**src/rtl/alu_pkg.sv**
```systemverilog
// Shared definitions for the sequential ALU.
// Holds the opcode encodings, the controller state type and the bit positions
// of the result flags. The flags vector is packed as {negative, zero, carry, overflow}.
package alu_pkg;

    localparam logic [2:0] OP_ADD = 3'b000;
    localparam logic [2:0] OP_SUB = 3'b001;
    localparam logic [2:0] OP_AND = 3'b010;
    localparam logic [2:0] OP_OR  = 3'b011;
    localparam logic [2:0] OP_XOR = 3'b100;
    localparam logic [2:0] OP_NOT = 3'b101;
    localparam logic [2:0] OP_MUL = 3'b110;
    localparam logic [2:0] OP_SHL = 3'b111;

    typedef enum logic [1:0] {
        StIdle = 2'b00,
        StMul  = 2'b01,
        StDone = 2'b10
    } alu_state_e;

    localparam int unsigned FLAG_V = 0;
    localparam int unsigned FLAG_C = 1;
    localparam int unsigned FLAG_Z = 2;
    localparam int unsigned FLAG_N = 3;

endpackage

```
**src/rtl/alu_seq_if.sv**
```systemverilog
// Request/response bundle of the sequential ALU.
// master: issues operations (in_valid, x, y, sel) and accepts results (out_ready).
// slave:  the ALU; returns in_ready, out_valid, z (2W bits) and flags {N, Z, C, V}.
interface alu_seq_if #(
    parameter int unsigned W = 8
);
    logic           in_valid;
    logic           in_ready;
    logic [W-1:0]   x;
    logic [W-1:0]   y;
    logic [2:0]     sel;
    logic           out_valid;
    logic           out_ready;
    logic [2*W-1:0] z;
    logic [3:0]     flags;

    modport master (
        output in_valid, x, y, sel, out_ready,
        input  in_ready, out_valid, z, flags
    );

    modport slave (
        input  in_valid, x, y, sel, out_ready,
        output in_ready, out_valid, z, flags
    );
endinterface

```
**src/rtl/alu_mul_seq.sv**
```systemverilog
// Iterative unsigned multiplier, one multiplier bit per cycle.
// clk, rst : clock, asynchronous active-high reset
// start_i  : load a_i/b_i and begin W shift-add steps
// done_o   : high during the cycle whose closing edge performs the final step
// product_o: accumulated product, held until the next start
module alu_mul_seq #(
    parameter int unsigned W = 8
) (
    input  logic           clk,
    input  logic           rst,
    input  logic           start_i,
    input  logic [W-1:0]   a_i,
    input  logic [W-1:0]   b_i,
    output logic           done_o,
    output logic [2*W-1:0] product_o
);
    localparam int unsigned CW = $clog2(W + 1);

    logic [2*W-1:0] acc_q, acc_d;
    logic [2*W-1:0] mcand_q, mcand_d;
    logic [W-1:0]   mplier_q, mplier_d;
    logic [CW-1:0]  cnt_q, cnt_d;

    always_comb begin
        acc_d    = acc_q;
        mcand_d  = mcand_q;
        mplier_d = mplier_q;
        cnt_d    = cnt_q;
        if (start_i) begin
            acc_d    = '0;
            mcand_d  = {{W{1'b0}}, a_i};
            mplier_d = b_i;
            cnt_d    = CW'(W);
        end else if (cnt_q != '0) begin
            if (mplier_q[0]) begin
                acc_d = acc_q + mcand_q;
            end
            mcand_d  = mcand_q << 1;
            mplier_d = mplier_q >> 1;
            cnt_d    = cnt_q - CW'(1);
        end
    end

    always_ff @(posedge clk or posedge rst) begin
        if (rst) begin
            acc_q    <= '0;
            mcand_q  <= '0;
            mplier_q <= '0;
            cnt_q    <= '0;
        end else begin
            acc_q    <= acc_d;
            mcand_q  <= mcand_d;
            mplier_q <= mplier_d;
            cnt_q    <= cnt_d;
        end
    end

    // Last step happens at the edge that ends the cycle with one step remaining.
    assign done_o    = (cnt_q == CW'(1));
    assign product_o = acc_q;

endmodule

```
**src/rtl/alu_seq.sv**
```systemverilog
// Sequential ALU with valid/ready handshakes on both sides.
// clk, rst : clock, asynchronous active-high reset
// bus      : alu_seq_if slave (operands/opcode in, 2W-bit result and {N,Z,C,V} out)
// Single-cycle ops finish at the accepting edge; MUL runs W cycles in alu_mul_seq.
// The result is held in DONE until out_ready; z/flags read zero when out_valid is low.
module alu_seq
    import alu_pkg::*;
#(
    parameter int unsigned W = 8
) (
    input  logic     clk,
    input  logic     rst,
    alu_seq_if.slave bus
);
    localparam int unsigned SW = $clog2(2 * W);

    alu_state_e     state_q, state_d;
    logic [W-1:0]   x_q, x_d;
    logic [W-1:0]   y_q, y_d;
    logic [2:0]     sel_q, sel_d;

    logic           accept;
    logic           mul_start;
    logic           mul_done;
    logic [2*W-1:0] mul_product;

    assign accept    = bus.in_valid && (state_q == StIdle);
    assign mul_start = accept && (bus.sel == OP_MUL);

    alu_mul_seq #(
        .W(W)
    ) u_mul (
        .clk      (clk),
        .rst      (rst),
        .start_i  (mul_start),
        .a_i      (bus.x),
        .b_i      (bus.y),
        .done_o   (mul_done),
        .product_o(mul_product)
    );

    always_comb begin
        state_d = state_q;
        x_d     = x_q;
        y_d     = y_q;
        sel_d   = sel_q;
        case (state_q)
            StIdle: begin
                if (accept) begin
                    x_d     = bus.x;
                    y_d     = bus.y;
                    sel_d   = bus.sel;
                    state_d = (bus.sel == OP_MUL) ? StMul : StDone;
                end
            end
            StMul: begin
                if (mul_done) begin
                    state_d = StDone;
                end
            end
            StDone: begin
                if (bus.out_ready) begin
                    state_d = StIdle;
                end
            end
            default: state_d = StIdle;
        endcase
    end

    always_ff @(posedge clk or posedge rst) begin
        if (rst) begin
            state_q <= StIdle;
            x_q     <= '0;
            y_q     <= '0;
            sel_q   <= OP_ADD;
        end else begin
            state_q <= state_d;
            x_q     <= x_d;
            y_q     <= y_d;
            sel_q   <= sel_d;
        end
    end

    // Result datapath from captured operands; stable for the whole DONE state.
    logic [W:0]     sum;
    logic [W-1:0]   narrow;
    logic [2*W-1:0] wide;
    logic [3*W-1:0] shl_full;
    logic           is_wide;
    logic           carry;
    logic           ovf;
    logic [2*W-1:0] res_z;
    logic [3:0]     res_f;

    always_comb begin
        sum      = '0;
        narrow   = '0;
        wide     = '0;
        shl_full = '0;
        is_wide  = 1'b0;
        carry    = 1'b0;
        ovf      = 1'b0;
        unique case (sel_q)
            OP_ADD: begin
                sum    = {1'b0, x_q} + {1'b0, y_q};
                narrow = sum[W-1:0];
                carry  = sum[W];
                ovf    = (x_q[W-1] == y_q[W-1]) && (narrow[W-1] != x_q[W-1]);
            end
            OP_SUB: begin
                sum    = {1'b0, x_q} - {1'b0, y_q};
                narrow = sum[W-1:0];
                carry  = sum[W];  // borrow out: x < y unsigned
                ovf    = (x_q[W-1] != y_q[W-1]) && (narrow[W-1] != x_q[W-1]);
            end
            OP_AND: narrow = x_q & y_q;
            OP_OR:  narrow = x_q | y_q;
            OP_XOR: narrow = x_q ^ y_q;
            OP_NOT: narrow = ~x_q;
            OP_MUL: begin
                is_wide = 1'b1;
                wide    = mul_product;
                ovf     = |mul_product[2*W-1:W];
            end
            OP_SHL: begin
                // 3W-bit shift keeps the bits pushed past 2W-1 visible for overflow.
                is_wide  = 1'b1;
                shl_full = {{(2 * W){1'b0}}, x_q} << y_q[SW-1:0];
                wide     = shl_full[2*W-1:0];
                ovf      = |shl_full[3*W-1:2*W];
            end
        endcase

        res_z         = is_wide ? wide : {{W{1'b0}}, narrow};
        res_f         = '0;
        res_f[FLAG_N] = is_wide ? 1'b0 : narrow[W-1];
        res_f[FLAG_Z] = is_wide ? ~|wide : ~|narrow;
        res_f[FLAG_C] = carry;
        res_f[FLAG_V] = ovf;
    end

    assign bus.in_ready  = (state_q == StIdle);
    assign bus.out_valid = (state_q == StDone);
    assign bus.z         = bus.out_valid ? res_z : '0;
    assign bus.flags     = bus.out_valid ? res_f : '0;

endmodule

```
**src/flat_wrapper.sv**
```systemverilog
// flat-port wrapper written by rule: the top's interface ports become plain ports
module alu_seq_flat import alu_pkg::*;
#(
    parameter int unsigned W = 8
)
  (clk, rst, bus_in_valid, bus_x, bus_y, bus_sel, bus_out_ready, bus_in_ready, bus_out_valid, bus_z, bus_flags);
  alu_seq_if #(.W(W)) bus_i ();
  input  logic clk;
  input  logic rst;
  input wire logic [$bits(bus_i.in_valid)-1:0] bus_in_valid;
  input wire logic [$bits(bus_i.x)-1:0] bus_x;
  input wire logic [$bits(bus_i.y)-1:0] bus_y;
  input wire logic [$bits(bus_i.sel)-1:0] bus_sel;
  input wire logic [$bits(bus_i.out_ready)-1:0] bus_out_ready;
  output wire logic [$bits(bus_i.in_ready)-1:0] bus_in_ready;
  output wire logic [$bits(bus_i.out_valid)-1:0] bus_out_valid;
  output wire logic [$bits(bus_i.z)-1:0] bus_z;
  output wire logic [$bits(bus_i.flags)-1:0] bus_flags;
  assign bus_i.in_valid = bus_in_valid;
  assign bus_i.x = bus_x;
  assign bus_i.y = bus_y;
  assign bus_i.sel = bus_sel;
  assign bus_i.out_ready = bus_out_ready;
  assign bus_in_ready = bus_i.in_ready;
  assign bus_out_valid = bus_i.out_valid;
  assign bus_z = bus_i.z;
  assign bus_flags = bus_i.flags;
  alu_seq #(.W(W)) u_core (.clk(clk), .rst(rst), .bus(bus_i));
endmodule
```
**config.mk**
```make
export PLATFORM = asap7
export DESIGN_NAME = alu_seq_flat
export DESIGN_NICKNAME = d
export VERILOG_FILES = /design/src/rtl/alu_pkg.sv /design/src/rtl/alu_seq_if.sv /design/src/rtl/alu_mul_seq.sv /design/src/rtl/alu_seq.sv /design/src/flat_wrapper.sv
export SDC_FILE = /design/constraint.sdc
export NUM_CORES = 1
export LEC_CHECK = 0
export ABC_AREA = 1
export BUFFER_PORTS_ARGS = -buffer_cell BUFx4_ASAP7_75t_R
export CAP_MARGIN = 20
export CELL_PAD_IN_SITES_DETAIL_PLACEMENT = 1
export CELL_PAD_IN_SITES_GLOBAL_PLACEMENT = 1
export CORE_MARGIN = 1.5
export CORE_UTILIZATION = 44
export CORNER = BC
export DETAILED_ROUTE_END_ITERATION = 7
export GPL_ROUTABILITY_DRIVEN = 0
export PLACE_DENSITY_LB_ADDON = 0.05
export REMOVE_ABC_BUFFERS = 1
export SYNTH_ARGS = -nofsm -noshare
export SYNTH_HDL_FRONTEND = slang
export SYNTH_HIERARCHICAL = 1
export SYNTH_MINIMUM_KEEP_SIZE = 0
export SYNTH_SLANG_ARGS = --single-unit
```
**constraint.sdc**
```tcl
# times in ps, capacitances in fF
create_clock -name clk -period 340 [get_ports clk]
set_clock_uncertainty 20 [all_clocks]
set_input_delay 51 -clock clk [delete_from_list [all_inputs] [get_ports clk]]
set_output_delay 51 -clock clk [all_outputs]
set_load 2 [all_outputs]
```
**asap7_excerpts/config.mk**
```make
# From asap7/config.mk (excerpt)
# The design's config.mk overrides what is set with ?=.
export DONT_USE_CELLS          = *x1p*_ASAP7* *xp*_ASAP7*
export DONT_USE_CELLS          += SDF* ICG*
export IO_PLACER_H             ?= M4
export IO_PLACER_V             ?= M5
export MIN_ROUTING_LAYER       ?= M2
export MIN_CLK_ROUTING_LAYER   ?= M4
export MAX_ROUTING_LAYER       ?= M7
```
**asap7_excerpts/tech.lef**
```lef
# From asap7/lef/asap7_tech_1x_201209.lef (excerpt)
LAYER M1
  TYPE ROUTING ;
  DIRECTION VERTICAL ;
  PITCH 0.036 ;
  WIDTH 0.018 ;
END M1
LAYER M2
  TYPE ROUTING ;
  DIRECTION HORIZONTAL ;
  WIDTH 0.018 ;
  PITCH 0.045 0.036 ;
END M2
LAYER M3
  TYPE ROUTING ;
  DIRECTION VERTICAL ;
  PITCH 0.036 ;
  WIDTH 0.018 ;
END M3
LAYER M4
  TYPE ROUTING ;
  DIRECTION HORIZONTAL ;
  PITCH 0.048 ;
  WIDTH 0.024 ;
END M4
LAYER M5
  TYPE ROUTING ;
  DIRECTION VERTICAL ;
  PITCH 0.048 ;
  WIDTH 0.024 ;
END M5
LAYER M6
  TYPE ROUTING ;
  DIRECTION HORIZONTAL ;
  PITCH 0.064 ;
  WIDTH 0.032 ;
END M6
LAYER M7
  TYPE ROUTING ;
  DIRECTION VERTICAL ;
  PITCH 0.064 ;
  WIDTH 0.032 ;
  TYPE ROUTING ;
  DIRECTION VERTICAL ;
END M7
# From asap7/lef/asap7sc7p5t_28_R_1x_220121a.lef (excerpt)
SITE asap7sc7p5t
  CLASS CORE ;
  SIZE 0.054 BY 0.270 ;
END asap7sc7p5t
```
**asap7_excerpts/setRC.tcl**
```tcl
# From asap7/setRC.tcl (excerpt)
# Resistance in kohm and capacitance in fF, per um of wire. Final timing uses extracted values instead.
set_layer_rc -layer M2 -resistance 4.62311E-02 -capacitance 1.84542E-01
set_layer_rc -layer M3 -resistance 3.63251E-02 -capacitance 1.53955E-01
set_layer_rc -layer M4 -resistance 2.03083E-02 -capacitance 1.89434E-01
set_layer_rc -layer M5 -resistance 1.93005E-02 -capacitance 1.71593E-01
set_layer_rc -layer M6 -resistance 1.18619E-02 -capacitance 1.76146E-01
set_layer_rc -layer M7 -resistance 1.25311E-02 -capacitance 1.47030E-01
set_wire_rc -signal -resistance 3.23151E-02 -capacitance 1.73323E-01
set_wire_rc -clock -resistance 5.13971E-02 -capacitance 1.44549E-01
```
**asap7_excerpts/cells.lib**
```liberty
/* An excerpt, not the whole library; the values are those that the flow read. Cells: for some kinds
   of gate, the type with the most instances after synthesis (run 1). Some cells of the worst setup
   path after layout (run 1) are included. Some of that path's arcs have their delay table, in full.
   All files have the units and conditions of the first. Other cells, attributes and tables are
   omitted. */
/* asap7/lib/NLDM/asap7sc7p5t_INVBUF_RVT_FF_nldm_220122.lib.gz */
library (asap7sc7p5t_INVBUF_RVT_FF_nldm_211120) {
  delay_model : table_lookup;
  capacitive_load_unit (1,ff);
  leakage_power_unit : "1pW";
  time_unit : "1ps";
  voltage_unit : "1V";
  nom_temperature : 0;
  nom_voltage : 0.77;
  operating_conditions (PVT_0P77V_0C) {
    process : 1;
    temperature : 0;
    voltage : 0.77;
  }
  cell (INVx1_ASAP7_75t_R) {
    area : 0.04374;
    leakage_power () {
      value : 32.6162;
    }
    pin (Y) {
      direction : output;
      function : "!A";
    }
    pin (A) {
      direction : input;
      capacitance : 0.683716;
    }
  }
}
/* asap7/lib/NLDM/asap7sc7p5t_OA_RVT_FF_nldm_211120.lib.gz */
library (asap7sc7p5t_OA_RVT_FF_nldm_211120) {
  lu_table_template (delay_template_7x7_x1) {
    variable_1 : input_net_transition;
    variable_2 : total_output_net_capacitance;
  }
  cell (OAI21x1_ASAP7_75t_R) {
    area : 0.11664;
    pin (Y) {
      direction : output;
      function : "(!A1 * !A2) + (!B)";
      timing () {
        related_pin : "A2";
        timing_sense : negative_unate;
        timing_type : combinational;
        cell_fall (delay_template_7x7_x1) {
          index_1 ("5, 10, 20, 40, 80, 160, 320");
          index_2 ("0.72, 1.44, 2.88, 5.76, 11.52, 23.04, 46.08");
          values ( \
            "6.1407, 7.62529, 10.5357, 16.291, 27.7669, 50.6991, 96.5487", \
            "7.03989, 8.62288, 11.5487, 17.3292, 28.7951, 51.7664, 97.5718", \
            "8.36556, 10.1542, 13.3661, 19.3591, 30.8321, 53.7934, 99.5353", \
            "10.1684, 12.3779, 16.1787, 22.8269, 34.9538, 57.8568, 103.512", \
            "12.2802, 15.118, 19.957, 28.0669, 41.8763, 65.9036, 111.606", \
            "14.4928, 18.3007, 24.6923, 35.2034, 52.0272, 79.6169, 127.832", \
            "16.2646, 21.3055, 29.7408, 43.5864, 65.4117, 99.0525, 155.253" \
          );
        }
      }
    }
    pin (A1) {
      direction : input;
      capacitance : 1.23921;
    }
    pin (A2) {
      direction : input;
      capacitance : 1.07892;
    }
    pin (B) {
      direction : input;
      capacitance : 1.37889;
    }
  }
}
/* asap7/lib/NLDM/asap7sc7p5t_SIMPLE_RVT_FF_nldm_211120.lib.gz */
library (asap7sc7p5t_SIMPLE_RVT_FF_nldm_250407) {
  lu_table_template (delay_template_7x7) {
    variable_1 : input_net_transition;
    variable_2 : total_output_net_capacitance;
  }
  cell (NAND2x1_ASAP7_75t_R) {
    area : 0.08748;
    cell_leakage_power : 73.0228;
    leakage_power () {
      value : 73.0228;
    }
    pin (Y) {
      direction : output;
      function : "(!A) + (!B)";
    }
    pin (A) {
      direction : input;
      capacitance : 1.07898;
    }
    pin (B) {
      direction : input;
      capacitance : 1.08055;
    }
  }
  cell (NOR2x1_ASAP7_75t_R) {
    area : 0.08748;
    cell_leakage_power : 45.8729;
    leakage_power () {
      value : 45.8729;
    }
    pin (Y) {
      direction : output;
      function : "(!A * !B)";
      timing () {
        related_pin : "A";
        timing_sense : negative_unate;
        timing_type : combinational;
        cell_rise (delay_template_7x7) {
          index_1 ("5, 10, 20, 40, 80, 160, 320");
          index_2 ("0.72, 1.44, 2.88, 5.76, 11.52, 23.04, 46.08");
          values ( \
            "6.86443, 8.7756, 12.5136, 19.903, 34.6269, 64.0376, 122.84", \
            "8.09743, 10.0696, 13.8263, 21.2394, 35.9857, 65.4102, 124.214", \
            "9.68593, 12.0373, 16.2116, 23.694, 38.4751, 67.9067, 126.715", \
            "11.8207, 14.7139, 19.708, 28.227, 43.2802, 72.8003, 131.671", \
            "14.3046, 18.1744, 24.5239, 34.8944, 52.2046, 82.3969, 141.324", \
            "17.0951, 22.3245, 30.7872, 44.084, 65.2124, 100.05, 160.623", \
            "20.6172, 27.5904, 38.7637, 56.2782, 83.3718, 126.063, 195.986" \
          );
        }
      }
    }
    pin (A) {
      direction : input;
      capacitance : 1.08944;
    }
    pin (B) {
      direction : input;
      capacitance : 1.10419;
    }
  }
}
```
# After elaboration in Yosys (flattened, before gate mapping)
# Cells that the tools add are included.
[totals] wordCells=78 output_inout_bits=22 regBits=65 input_bits=23
[op_classes] addsub=4 n_eq_ne=18 shifts=1 n_reduce_logical=19 bitwise_logic=4 muxes=24
[ops] operator="$mux 16" n=7
[ops] operator="$pmux 8 s6" n=1
[ops] operator="$pmux 16 s2" n=1
[ops] operator="$reduce_or 8->1" n=3
[ops] operator="$shl 8x4->24" n=1
[ops] operator="$add 16x16->16" n=1
[ops] operator="$mux 8" n=2
[ops] operator="$reduce_or 16->1" n=1
[ops] operator="$eq 3x3->1 const B" n=5
[ops] operator="$mux 4" n=3
[ops] operator="$add 8x8->9" n=1
[ops] operator="$sub 8x8->9" n=1
[ops] operator="$and 8x8->8" n=1
[ops] operator="$mux 2" n=4
[ops] operator="$not 8->8" n=1
[ops] operator="$or 8x8->8" n=1
[ops] operator="$xor 8x8->8" n=1
[ops] operator="$eq 3x2->1 const B" n=2
[ops] operator="$pmux 2 s3" n=1
[ops] operator="$eq 4x1->1 const B" n=1
[ops] operator="$logic_and 1x1->1" n=4
[ops] operator="$ne 2x1->1 const B" n=2
[ops] operator="$pmux 1 s4" n=1
[ops] operator="$reduce_and 2->1" n=2
[ops] operator="other kinds (16)" n=22

# Logic depth before layout (Yosys ltp)
# Gate-level depths: netlist (run 1).
[logic_depth] ltp_word=6 ltp_mapped=16 ltp_nobuf=14

# By module
# Netlist (run 1), hierarchy kept.
[by_module_without_submodules] module="alu_seq" cells_each=478 n_inst=1 area_each_um2=51.263 seq_area_each_um2=7.961
[by_module_without_submodules] module="alu_mul_seq" cells_each=351 n_inst=1 area_each_um2=47.443 seq_area_each_um2=16.680

# Worst setup path before layout (run 1)
# No wires, ideal clock.
[synth_path] kind="register to output" start="reg u_core.y_q[1]" end="out bus_flags[2]" path_buffers=2 path_stages_with_launch=16 slack_ps=-12.9 required_time_ps=269.0 arrival_ps=281.9 cell_sequence="DFFASRHQNx1 > BUFx2 > INVx1 > BUFx3 > FAx1 > INVx1 > FAx1 > INVx1 > NAND2x1 > AOI21x1 > AOI21x1 > XOR2x2 > OAI21x1 > NOR2x1 > NAND3x1 > AOI21x1"
[synth_via] elab_chain_len=6 word_cells_on_any_way=14 cone_classes="add/sub (2); shift (1); mux (4); bitwise (3); reduce/logical (4)"
[synth_rtl] element="start, declared" line="alu_seq.sv:19" text="logic [W-1:0] y_q, y_d;"
[synth_rtl] element="start signal, assigned" line="alu_seq.sv:79" text="y_q <= y_d;"
[synth_rtl] element="$sub 8x8->9, or another cell as far along" line="alu_seq.sv:111" text="sum = {1'b0, x_q} - {1'b0, y_q};"
[synth_rtl] element="$pmux 8 s6 or $pmux 16 s2 (tied branches)" line="alu_seq.sv:103" text="unique case (sel_q)"
[synth_rtl] element="$reduce_or 8->1 or $reduce_or 16->1 (tied branches)" line="alu_seq.sv:137" text="res_f[FLAG_Z] = is_wide ? ~|wide : ~|narrow;"
[synth_rtl] element="$logic_not 1->1" line="alu_seq.sv:137"
[synth_rtl] element="$mux 1 (*)" line="alu_seq.sv:137"
[synth_rtl] element="$mux 4 (*)" line="alu_seq.sv:145" text="assign bus.flags = bus.out_valid ? res_f : '0;"
[synth_rtl] element="end, declared" line="flat_wrapper.sv:18" text="output wire logic [$bits(bus_i.flags)-1:0] bus_flags;"
# Mark *: on every way between the ends. The rest lies on a longest branch, timed or not.

# Worst setup path in the final report (run 1)
[layout_path] start="reg u_core.y_q[0]" end="out bus_flags[3]"
[layout_via] elab_chain_len=4 word_cells_on_any_way=5 cone_classes="add/sub (2); mux (3)"
[layout_rtl] element="$sub 8x8->9 or $add 8x8->9 (tied branches)" line="alu_seq.sv:111, alu_seq.sv:105"
[layout_rtl] element="$pmux 8 s6 (*)" line="alu_seq.sv:103"
[layout_rtl] element="$mux 1 (*)" line="alu_seq.sv:136" text="res_f[FLAG_N] = is_wide ? 1'b0 : narrow[W-1];"
[layout_rtl] element="$mux 4 (*)" line="alu_seq.sv:145"
# Marks and branches as above.

# The excerpt's cells in the synthesized netlist (run 1)
[synth_cells_by_type] cell_type="NAND2x1" n=127 area_um2=11.110
[synth_cells_by_type] cell_type="NOR2x1" n=118 area_um2=10.323
[synth_cells_by_type] cell_type="INVx1" n=105 area_um2=4.593
[synth_cells_by_type] cell_type="OAI21x1" n=67 area_um2=7.815
[synth_cells_by_type] cell_type="types not in the excerpt (34)" n=412 area_um2=64.866
[synth_cells_by_type] cell_type="all cells" n=829 area_um2=98.707

# Cell delays on the worst setup path of the routed design (run 1)
# Loads are pin plus wire capacitance. Wire resistance can move a delay away from a plain table lookup.
[layout_launch] kind="register to output" launch_clock_arrival_ps=46.0
[layout_arcs] cell_type="DFFASRHQNx1" arc="CLK to QN" edges="rise to rise" wire_delay_in_ps=0.0 input_slew_ps=16.3 load_cap_fF=1.85 arc_delay_ps=45.3 out_arrival_ps=91.3
[layout_arcs] cell_type="NOR2x1" arc="A to Y" edges="rise to fall" wire_delay_in_ps=0.1 input_slew_ps=21.2 load_cap_fF=2.72 arc_delay_ps=16.6 out_arrival_ps=108.0
[layout_arcs] cell_type="FAx1" arc="CI to CON" edges="fall to rise" wire_delay_in_ps=0.4 input_slew_ps=20.3 load_cap_fF=0.78 arc_delay_ps=18.4 out_arrival_ps=126.8
[layout_arcs] cell_type="INVx1" arc="A to Y" edges="rise to fall" wire_delay_in_ps=0.0 input_slew_ps=27.4 load_cap_fF=2.72 arc_delay_ps=15.3 out_arrival_ps=142.1
[layout_arcs] cell_type="FAx1" arc="CI to CON" edges="fall to rise" wire_delay_in_ps=0.3 input_slew_ps=19.9 load_cap_fF=0.72 arc_delay_ps=17.9 out_arrival_ps=160.3
[layout_arcs] cell_type="INVx1" arc="A to Y" edges="rise to fall" wire_delay_in_ps=0.0 input_slew_ps=26.8 load_cap_fF=1.94 arc_delay_ps=12.7 out_arrival_ps=173.0
[layout_arcs] cell_type="NAND2x1" arc="A to Y" edges="fall to rise" wire_delay_in_ps=0.2 input_slew_ps=16.3 load_cap_fF=1.93 arc_delay_ps=14.8 out_arrival_ps=188.0
[layout_arcs] cell_type="AOI21x1" arc="A2 to Y" edges="rise to fall" wire_delay_in_ps=0.2 input_slew_ps=18.0 load_cap_fF=2.88 arc_delay_ps=12.8 out_arrival_ps=201.0
[layout_arcs] cell_type="AOI21x1" arc="A2 to Y" edges="fall to rise" wire_delay_in_ps=0.3 input_slew_ps=18.5 load_cap_fF=2.05 arc_delay_ps=14.1 out_arrival_ps=215.4
[layout_arcs] cell_type="XOR2x2" arc="B to Y" edges="rise to rise" wire_delay_in_ps=0.2 input_slew_ps=18.5 load_cap_fF=1.13 arc_delay_ps=27.3 out_arrival_ps=242.9
[layout_arcs] cell_type="OAI21x1" arc="A2 to Y" edges="rise to fall" wire_delay_in_ps=0.1 input_slew_ps=8.1 load_cap_fF=1.22 arc_delay_ps=7.7 out_arrival_ps=250.7
[layout_arcs] cell_type="NOR2x1" arc="A to Y" edges="fall to rise" wire_delay_in_ps=0.1 input_slew_ps=14.5 load_cap_fF=3.25 arc_delay_ps=15.7 out_arrival_ps=266.5
[layout_arcs] cell_type="BUFx6f" arc="A to Y" edges="rise to rise" wire_delay_in_ps=0.3 input_slew_ps=23.0 load_cap_fF=2.35 arc_delay_ps=15.5 out_arrival_ps=282.3
[layout_arcs] cell_type="NOR2x1" arc="B to Y" edges="rise to fall" wire_delay_in_ps=0.1 input_slew_ps=6.2 load_cap_fF=1.13 arc_delay_ps=7.1 out_arrival_ps=289.6
[layout_arcs] cell_type="BUFx4f" arc="A to Y" edges="fall to fall" wire_delay_in_ps=0.0 input_slew_ps=24.5 load_cap_fF=2.18 arc_delay_ps=18.0 out_arrival_ps=307.6
[layout_capture] arrival_ps=307.8 required_time_ps=269.0 slack_ps=-38.8

==> results of run 1 <==
power by group through the flow:
stage	Combinational [mW]	Sequential [mW]	Clock (mW)
4_1_cts	2.58	0.578	0.226
3_3_place_gp	2.44	0.588	0
2_1_floorplan	1.92	0.663	0
6_report	2.59	0.577	0.223
5_1_grt	2.70	0.587	0.234
3_5_place_dp	2.47	0.595	0
through the flow:
stage	worst slack [ps]	area, sq um	utilization	hold WS [ps]	power, mW
finish	-38.83	113.8	0.5123	2.434	3.389
global route	-53.32	113.8	0.5123	0.1299	3.523
CTS	-44.72	112.9	0.5084	0.1207	3.381
detailed placement	-0.1114	109.1	0.4913	17.98	3.060
global placement	4.280	109.1	0.4913	17.73	3.025
floorplan	-87.81	97.99	-	16.77	2.579
worst max-delay path, delay by kind of cell, from the launching register on:
kind            cells  cell delay [ps]
compound gates      3               35
xor+xnor            1               27
fa+ha+maj           2               36
buf+inv             4               61
flops               1               45
simple gates        4               54
Yosys cell counts (all sizes together) (2+ instances only):
master | n | area (sq um)
NAND3 | 8 | 1.283
XNOR2 | 14 | 2.245
OAI22 | 8 | 1.166
DFFASRHQN | 65 | 24.64
AO22 | 14 | 1.837
AND3 | 21 | 1.837
AND4 | 3 | 0.3062
OR4 | 3 | 0.3062
AO221 | 14 | 2.041
INV | 114 | 5.220
OA21 | 15 | 1.531
TIEHI | 2 | 0.08748
AOI211 | 2 | 0.3499
FA | 4 | 0.8165
NAND2 | 131 | 11.69
OA211 | 2 | 0.2333
AND2 | 48 | 4.199
OAI21 | 67 | 7.815
BUF | 38 | 3.470
AOI21 | 49 | 5.715
MAJ | 6 | 0.7873
AOI22 | 9 | 1.312
AO21 | 31 | 2.712
XOR2 | 30 | 4.811
NOR2 | 123 | 11.05
NOR3 | 5 | 0.8019
routing by layer:
| layer | global-route usage | up-vias |
|---|---|---|
| M2 | 0.2141 | 4297 |
| M7 | 0 | - |
| M1 | - | 2888 |
| M3 | 0.2013 | 281 |
| M4 | 0.01265 | 47 |
| M5 | 0.01788 | 0 |
| M6 | 0 | 0 |
worst paths after layout:
kind                                                         to                         startpoint  slack (ps)  cells after the start
max                                                bus_flags[3]          u_core/y_q[0]$_DFFE_PP0P_         -39                     14
min                        u_core/u_mul/mplier_q[7]$_DFFE_PP0P_                           bus_y[7]           2                      2
max reg2reg                u_core/u_mul/mcand_q[14]$_DFFE_PP0P_      u_core/state_q[1]$_DFFE_PP0P_          70                      6
min reg2reg                   u_core/u_mul/cnt_q[3]$_DFFE_PP0P_  u_core/u_mul/cnt_q[3]$_DFFE_PP0P_          18                      1
max in group asynchronous   u_core/u_mul/mcand_q[9]$_DFFE_PP0P_                                rst         243                      3
min in group asynchronous     u_core/u_mul/cnt_q[2]$_DFFE_PP0P_                                rst          14                      3
registers in the layout, indices dropped and copies added, names as in the netlist:
register / flops
u_core/u_mul/mcand_q: 16
u_core/u_mul/mplier_q: 8
u_core/state_q: 2
u_core/y_q: 8
u_core/sel_q: 3
u_core/u_mul/cnt_q: 4
u_core/u_mul/product_o: 16
u_core/x_q: 8
layout make-up:
type	count	area, sq um	area share
inverters	114	5.249	0.04612
tie cells	65	2.843	0.02498
well taps	110	3.208	0.02819
flip-flops and latches	65	24.64	0.2165
repair buffers	109	10.57	0.09289
multi-input cells	610	65.52	0.5758
clock inverters	5	0.4374	0.003844
clock buffers	11	1.327	0.01166
repair_timing:
action                     CTS  global route
gates cloned                 0             1
setup endpoints to repair   15            19
hold buffers                 2             8
pin swaps                   16            17
hold endpoints to repair     2             8
setup buffers               14             4
gates resized for setup     20             3
cell families after synthesis:
| group | after synthesis | share of synthesized area |
|---|---|---|
| other | 2 | 0.0008863 |
| buffers and inverters | 152 | 0.08804 |
| XOR/XNOR | 44 | 0.07149 |
| flip-flops | 65 | 0.2496 |
| AND/OR/NAND/NOR | 343 | 0.3201 |
| adder cells (fa/ha/maj) | 10 | 0.01625 |
| AO/OA/AOI/OAI | 213 | 0.2536 |
layout by cell type (no fill, tap or decap), types with 2 or more instances in the layout:
| cell type | n |
|---|---|
| AND2x2 | 48 |
| AND3x1 | 21 |
| AND4x1 | 3 |
| AO21x1 | 31 |
| AO221x1 | 14 |
| AO22x1 | 14 |
| AOI211x1 | 2 |
| AOI21x1 | 49 |
| AOI22x1 | 9 |
| BUFx2 | 11 |
| BUFx3 | 46 |
| BUFx4 | 45 |
| BUFx4f | 8 |
| BUFx6f | 7 |
| DFFASRHQNx1 | 65 |
| FAx1 | 4 |
| INVx1 | 104 |
| INVx2 | 8 |
| INVx3 | 2 |
| INVx4 | 2 |
| INVx5 | 2 |
| MAJx2 | 6 |
| NAND2x1 | 124 |
| NAND2x2 | 7 |
| NAND3x1 | 8 |
| NOR2x1 | 117 |
| NOR2x2 | 6 |
| NOR3x1 | 5 |
| OA211x2 | 2 |
| OA21x2 | 15 |
| OAI21x1 | 67 |
| OAI22x1 | 8 |
| OR4x1 | 3 |
| TIEHIx1 | 65 |
| XNOR2x2 | 14 |
| XOR2x2 | 30 |
==> impl_metrics.yaml, run 1 <==
critical_path:
  max_stage_delay_ps: 45
  slowest_stage: "DFFASRHQNx1"
  worstPathMaxFanout: 3
  crit_top_cell: "NOR2x1"
  cp-start-kind: "flip-flop"
  endpoint_kind: "primary output"
  path_cells: "NOR2x1 -> FAx1 -> INVx1 -> FAx1 -> INVx1 -> NAND2x1 -> AOI21x1 -> AOI21x1 -> XOR2x2 -> OAI21x1 -> NOR2x1 -> BUFx6f -> NOR2x1 -> BUFx4f"
  critPathRequiredTime_ps: 269
  worstPathArrival_ps: 308
  path_class: "flip-flop to primary output"
synthesis:
  yosysWarnings: 34
  synth_area_sq_um: 98.71
  syn_inst: 829
  synthFlopType: "DFFASRHQNx1"
  postSynthAreaPerCell_sq_um: 0.1191
  synth-async-reset-ratio: 1.000
  ys_seq_area_frac: 0.2496
  synth-seq-cells: 65
  ys_types: 38
power:
  p_int_mw: 1.627
  p_sw_mw: 1.762
  clock_power_share: 0.066
  p_comb_frac: 0.764
  ir_drop_v: 0.009867
  p_leak_nw: 65.81
  p_sw_frac: 0.5199
  pwr-share-seq: 0.170
  power.density_mw_per_mm2: 29780
clock_network:
  cts_buffers: 9
  clk_latency_ps: 48
  cts_tree: "done"
  clk_pin_slew_ps: 18
  clock-sinks: 65
  root_buffer: "BUFx4"
  cts.htree.levels: 3
  clock_path_buffers: 2
die:
  die-area_sq_um: 323.2
  core_sq_um: 222.1
  num_rows: 55
  die_w_um: 17.98
  start_util: 0.4444
  io_pins: 45
  die_h_um: 17.98
routing:
  route.detailed.wl_per_inst_um: 2.249
  drtPass1Iterations: 4
  post-route-drc-count: 0
  drt_iter0_drc: 128
  dr_wl_m3_mm: 1.280
  detailroute.via_count: 7513
  ant_nets: 0
  dr_wl_m4_um: 127
  routed.top_layer: "M5"
  drt-total-wl_mm: 2.449
  wl_m2_um: 982
  vias_per_cell: 6.899
placed_design:
  dpl.cell_count: 1046
  io_buffers: 44
  dp_hpwl_mm: 2.004
cells_and_area:
  nFillCells: 1629
  num_antenna_cells: 0
  nets: 1001
  synthToLayoutAreaGrowth_pct: 15.29
  drive_gt1_frac: 0.2686
  finalNonFillerCells: 1089
sta:
  slew_violations: 0
  finalSetupTns_ps: -186.1
  setup_viol: 8
  grt_setup_unrepaired: "true"
  layout_setup_ws_ps: -38.83
  fin_crit_sh: 1.114
  tightest_slew_ps: 146.2
  max_freq_mhz: 2640
  post-route-min-period_ps: 378.8
  relSlewSlack: 0.5431
  hold_viol_final: 0
worst_hold_path:
  hp-class: "input pin to flip-flop"
grt:
  grt_max_degree: 45
  grt_usage: 0.09256
  first_global_vias: 7269
  gr-total-overflow: 0
  grt_pass1_wl_mm: 3.845
job:
  cap_violations: 0
status:
  status: "finished, violations left"
  violations: "setup timing"
Note: power is estimated with default switching activity, not from simulation.
==> run 2: changes to the inputs <==
--- a/config.mk
+++ b/config.mk
@@ -6,7 +6,7 @@
 export NUM_CORES = 1
 export LEC_CHECK = 0
 export ABC_AREA = 1
-export BUFFER_PORTS_ARGS = -buffer_cell BUFx4_ASAP7_75t_R
+export BUFFER_PORTS_ARGS = -buffer_cell BUFx2_ASAP7_75t_R
 export CAP_MARGIN = 20
 export CELL_PAD_IN_SITES_DETAIL_PLACEMENT = 1
 export CELL_PAD_IN_SITES_GLOBAL_PLACEMENT = 1
@@ -15,7 +15,7 @@
 export CORNER = BC
 export DETAILED_ROUTE_END_ITERATION = 7
 export GPL_ROUTABILITY_DRIVEN = 0
-export PLACE_DENSITY_LB_ADDON = 0.05
+export PLACE_DENSITY = 0.77
 export REMOVE_ABC_BUFFERS = 1
 export SYNTH_ARGS = -nofsm -noshare
 export SYNTH_HDL_FRONTEND = slang
==> run 2 against run 1 <==
Net effect: the run still ends with setup timing unresolved; sequential share of layout area rose by 0.28 points; global-route usage fell by 0.66 points; final cell count rose by 0.18%; count of clock-buffer cells in the layout fell by 2; clock power fell by 12%; first-iteration DRC count rose by 2.3%; utilization fell by 0.64 points; wire length fell by 8.0%.
==> impl_metrics.yaml, run 2 (synthesis results as in run 1) <==
critical_path:
  reg2reg_depth: 6
  crit_top_cell: "AOI21x1"
  crit_end: "bus_flags[2]"
  slowest_stage: "DFFASRHQNx1"
  path_class: "flip-flop to primary output"
  critPathRequiredTime_ps: 269
  rr_endpoint: "u_core/u_mul/mcand_q[15]$_DFFE_PP0P_"
  cp-start-kind: "flip-flop"
  critPathLaunch: "u_core/y_q[0]$_DFFE_PP0P_"
  max_stage_delay_ps: 48
  endpoint_kind: "primary output"
  worstPathArrival_ps: 310
  rrSetupSlack_ps: 86
  worstPathMaxFanout: 3
  path_cells: "NOR2x1 -> FAx1 -> INVx1 -> FAx1 -> INVx1 -> NAND2x1 -> AOI21x1 -> AOI21x1 -> XOR2x2 -> OAI21x1 -> NOR2x1 -> NAND3x1 -> AOI21x1 -> BUFx3"
  r2r_start: "u_core/state_q[1]$_DFFE_PP0P_"
routing:
  drtPass1Iterations: 3
  drt_iter0_drc: 131
  ant_nets: 0
  vias_per_cell: 6.753
  route.detailed.wl_per_inst_um: 2.066
  post-route-drc-count: 0
  drt-total-wl_mm: 2.254
  detailroute.via_count: 7368
clock_network:
  root_buffer: "BUFx4"
  clk_pin_slew_ps: 18
  cts.htree.levels: 3
  cts_tree: "done"
  clock-sinks: 65
  clock_path_buffers: 2
  cts_buffers: 9
  clk_latency_ps: 48
placed_design:
  dpl.cell_count: 1041
  io_buffers: 44
  dp_hpwl_mm: 1.839
die:
  start_util: 0.4444
  die-area_sq_um: 323.2
  io_pins: 45
  num_rows: 55
  die_w_um: 17.98
  die_h_um: 17.98
  core_sq_um: 222.1
power:
  p_sw_frac: 0.5284
  clock_power_share: 0.060
  p_sw_mw: 1.732
  p_comb_frac: 0.766
  power_mw: 3.277
  power.density_mw_per_mm2: 29170
  ir_drop_v: 0.01025
  p_int_mw: 1.545
  pwr-share-seq: 0.174
  p_leak_nw: 64.05
cells_and_area:
  final_cell_mix: "NAND2x1, NOR2x1, INVx1"
  final_common_cell: "NAND2x1"
  num_antenna_cells: 0
  drive_gt1_frac: 0.2732
  finalNonFillerCells: 1091
  synthToLayoutAreaGrowth_pct: 13.84
  nFillCells: 1646
  nets: 1003
sta:
  slew_violations: 0
  grt_setup_unrepaired: "true"
  max_freq_mhz: 2624
  post-route-min-period_ps: 381.1
  setup_viol: 6
  whs_ps: 3.377
  layout_setup_ws_ps: -41.05
  tightest_slew_ps: 130.7
  fin_crit_sh: 1.121
  relSlewSlack: 0.5916
  finalSetupTns_ps: -149.0
  hold_viol_final: 0
grt:
  gr-total-overflow: 0
  grt_max_degree: 45
  grt_pass1_wl_mm: 3.598
  grt_usage: 0.08595
  first_global_vias: 7015
job:
  cap_violations: 0
worst_hold_path:
  hp-class: "input pin to flip-flop"
status:
  status: "finished, violations left"
  violations: "setup timing"
run 2: cell count changes in the layout (fill, tap and decap cells not counted), moves of 2 or more:
cell and change:
INVx3 +2, INVx2 +3, BUFx4 -36, BUFx2 +43
INVx5 +2, BUFx3 +4, INVx4 -2, INVx1 -3
BUFx4f -8
run 2: layout make-up:
class / instances / area [sq um] / area share
inverter: 114 / 5.278 / 0.04697
clock inverter: 7 / 0.6269 / 0.005579
tie: 65 / 2.843 / 0.02530
tap: 110 / 3.208 / 0.02855
sequential: 65 / 24.64 / 0.2193
timing repair buffer: 111 / 9.331 / 0.08304
clock buffer: 9 / 0.9185 / 0.008174
multi-input combinational: 610 / 65.52 / 0.5831
run 2: how the worst min path moves through the flow:
stage | startpoint | endpoint | slack (ps) | cells past startpoint
after floorplan | u_core/u_mul/cnt_q[3]$_DFFE_PP0P_ | u_core/u_mul/cnt_q[3]$_DFFE_PP0P_ | 17 | 1
after global routing | bus_out_ready | u_core/state_q[1]$_DFFE_PP0P_ | 0.8 | 3
after CTS | bus_out_ready | u_core/state_q[1]$_DFFE_PP0P_ | 2 | 3
final | bus_out_ready | u_core/state_q[1]$_DFFE_PP0P_ | 3 | 3
after detailed placement | u_core/u_mul/cnt_q[3]$_DFFE_PP0P_ | u_core/u_mul/cnt_q[3]$_DFFE_PP0P_ | 19 | 1
after global placement | u_core/u_mul/cnt_q[3]$_DFFE_PP0P_ | u_core/u_mul/cnt_q[3]$_DFFE_PP0P_ | 18 | 1
run 2: power by group through the flow:
stage	combinational (mW)	sequential, mW	clock (mW)
final	2.51	0.570	0.197
after global routing	2.62	0.581	0.209
after CTS	2.50	0.570	0.201
after detailed placement	2.38	0.594	0
after global placement	2.37	0.590	0
after floorplan	1.92	0.663	0
run 2: worst max-delay path: cells and delay by family, from the launching register on:
family          cells  cell delay (ps)
xor+xnor            1               24
compound gates      4               47
flops               1               48
simple gates        4               61
buf+inv             3               44
fa+ha+maj           2               36
run 2: layer usage:
metal / wire, um / global-route usage
M2: 977 / 0.2103
M3: 1125 / 0.1771
M4: 103 / 0.008674
M5: 48 / 0.02024
M6: 0 / 0
M7: 0 / 0
run 2: stage by stage:
step / area (sq um) / setup WS, ps / util
after floorplan: 97.99 / -87.81 / -
after global placement: 107.4 / 4.810 / 0.4833
after detailed placement: 107.4 / 3.624 / 0.4833
after CTS: 112.2 / -43.87 / 0.5051
after global routing: 112.4 / -56.56 / 0.5059
final: 112.4 / -41.05 / 0.5059
run 2: timing repair:
action	4_1_cts	5_1_grt
endpoints found under the setup margin	11	15
hold buffers	19	0
endpoints found under the hold margin	24	0
pin swaps	16	7
gates resized for setup	22	5
setup buffers	15	1
==> run 3: changes to the inputs <==
--- a/config.mk
+++ b/config.mk
@@ -11,14 +11,17 @@
 export CELL_PAD_IN_SITES_DETAIL_PLACEMENT = 1
 export CELL_PAD_IN_SITES_GLOBAL_PLACEMENT = 1
 export CORE_MARGIN = 1.5
-export CORE_UTILIZATION = 44
+export CORE_UTILIZATION = 45
 export CORNER = BC
+export CTS_BUF_LIST = BUFx4_ASAP7_75t_R
 export DETAILED_ROUTE_END_ITERATION = 7
 export GPL_ROUTABILITY_DRIVEN = 0
-export PLACE_DENSITY = 0.77
+export GPL_TIMING_DRIVEN = 0
+export PLACE_DENSITY = 0.78
 export REMOVE_ABC_BUFFERS = 1
 export SYNTH_ARGS = -nofsm -noshare
 export SYNTH_HDL_FRONTEND = slang
 export SYNTH_HIERARCHICAL = 1
 export SYNTH_MINIMUM_KEEP_SIZE = 0
 export SYNTH_SLANG_ARGS = --single-unit
+export TNS_END_PERCENT = 10
==> run 3 against run 2 <==
Net effect: the flow still finishes with violations (setup timing); highest routed layer unchanged; final cell count shrank 2.0%; count of clock-buffer cells in the layout is the same; flip-flop and latch count is the same; sequential share of layout area grew 0.22 points; hold slack lost 0.091 ps; power shrank 2.0%; critical endpoint unchanged.
==> impl_metrics.yaml, run 3 (synthesis results as in run 1) <==
cells_and_area:
  final_area_sq_um: 111.3
  nets: 983
  drive_gt1_frac: 0.2633
  multi_input_area_sq_um: 65.64
  nFillCells: 1595
  synthToLayoutAreaGrowth_pct: 12.72
  final_cell_mix: "NAND2x1, NOR2x1, INVx1"
  final_common_cell: "NAND2x1"
  regArea_sq_um: 24.64
  final_util: 0.5157
  finalNonFillerCells: 1069
  num_antenna_cells: 0
status:
  status: "finished, violations left"
  violations: "setup timing"
clock_network:
  root_buffer: "BUFx4"
  clock-sinks: 65
  clk_pin_slew_ps: 19
  cts_tree: "done"
  cts.htree.levels: 3
  clock_path_buffers: 2
  cts_buffers: 9
  clk_latency_ps: 47
power:
  power_mw: 3.213
  ir_drop_v: 0.007886
  p_leak_nw: 63.05
  power.density_mw_per_mm2: 28880
placed_design:
  dpl_cell_area_sq_um: 105.1
  dp_hpwl_mm: 1.789
  io_buffers: 44
  dpl.cell_count: 1009
routing:
  ant_nets: 0
  vias_per_cell: 6.872
  route.detailed.wl_per_inst_um: 2.111
  drt-total-wl_mm: 2.257
  detailroute.via_count: 7346
  post-route-drc-count: 0
  drt_iter0_drc: 184
  drtPass1Iterations: 4
die:
  io_pins: 45
  num_rows: 54
  start_util: 0.4576
  core_sq_um: 215.7
  die_w_um: 17.81
  die-area_sq_um: 317.2
  die_h_um: 17.81
critical_path:
  critPathRequiredTime_ps: 269
  path_class: "flip-flop to primary output"
  endpoint_kind: "primary output"
  worstPathArrival_ps: 326
  cp-start-kind: "flip-flop"
  worstPathMaxFanout: 3
sta:
  hold_viol_final: 0
  setup_viol: 12
  grt_setup_unrepaired: "true"
  fin_crit_sh: 1.169
  relSlewSlack: 0.5402
  whs_ps: 3.286
  post-route-min-period_ps: 397.3
  slew_violations: 0
  layout_setup_ws_ps: -57.32
  tightest_slew_ps: 147.2
  max_freq_mhz: 2517
grt:
  grt_max_degree: 23
  first_global_vias: 6888
  grt_usage: 0.08645
  grt_pass1_wl_mm: 3.596
  gr-total-overflow: 0
job:
  cap_violations: 0
worst_hold_path:
  hp-class: "input pin to flip-flop"
-- run 3: timing repair --
action | 4_1_cts | 5_1_grt
gates resized for setup | 19 | 8
pin swaps | 15 | 9
setup buffers | 23 | 1
setup endpoints to repair | 54 | 20
hold buffers | 20 | 0
endpoints found under the hold margin | 27 | 0
-- run 3: path summary, 6_finish.rpt --
path / from / to / slack (ps) / depth (start not counted)
max in group asynchronous: rst / u_core/y_q[3]$_DFFE_PP0P_ / 244 / 3
setup / recovery: u_core/y_q[0]$_DFFE_PP0P_ / bus_flags[2] / -57 / 14
min in group asynchronous: rst / u_core/u_mul/mplier_q[4]$_DFFE_PP0P_ / 4 / 3
hold / removal: bus_out_ready / u_core/state_q[1]$_DFFE_PP0P_ / 3 / 3
hold reg to reg: u_core/u_mul/cnt_q[3]$_DFFE_PP0P_ / u_core/u_mul/cnt_q[3]$_DFFE_PP0P_ / 18 / 1
setup reg to reg: u_core/state_q[1]$_DFFE_PP0P_ / u_core/u_mul/mplier_q[0]$_DFFE_PP0P_ / 10 / 7
-- run 3: where the power goes --
group          total, mW  switching, mW  internal (mW)
Combinational       2.39           1.39          0.997
Sequential         0.623          0.211          0.412
Clock              0.200          0.123         0.0772
-- run 3: layout make-up --
class / count / share of cell area
multi-input cells: 610 / 0.5900
flip-flops and latches: 65 / 0.2215
repair buffers: 91 / 0.07129
inverters: 114 / 0.04770
well taps: 108 / 0.02831
tie cells: 65 / 0.02555
clock buffers: 9 / 0.008256
clock inverters: 7 / 0.007470
-- run 3: per-stage QoR --
step | TNS (ps) | setup slack (ps)
2_1_floorplan | -1189 | -87.81
3_3_place_gp | -4585 | -149.0
3_5_place_dp | -2048 | -151.9
4_1_cts | -315.7 | -54.30
5_1_grt | -474.5 | -67.32
6_report | -337.5 | -57.32
-- run 3: layer usage --
layer,wire length [um],track usage,vias to the layer above
M6,0,0,0
M5,25,0.01243,0
M3,1075,0.1682,304
M1,-,-,2852
M7,0,0,-
M4,160,0.01608,24
M2,997,0.2230,4166
-- run 3: critical path: stages (launching register included) --
cell	delay (ps)
DFFASRHQNx1	53
NOR2x1	21
FAx1	19
INVx1	16
FAx1	18
INVx1	15
NAND2x1	15
AOI21x1	16
AOI21x1	14
XOR2x2	21
OAI21x1	13
NOR2x2	15
NAND3x1	13
AOI21x1	8
BUFx3	18
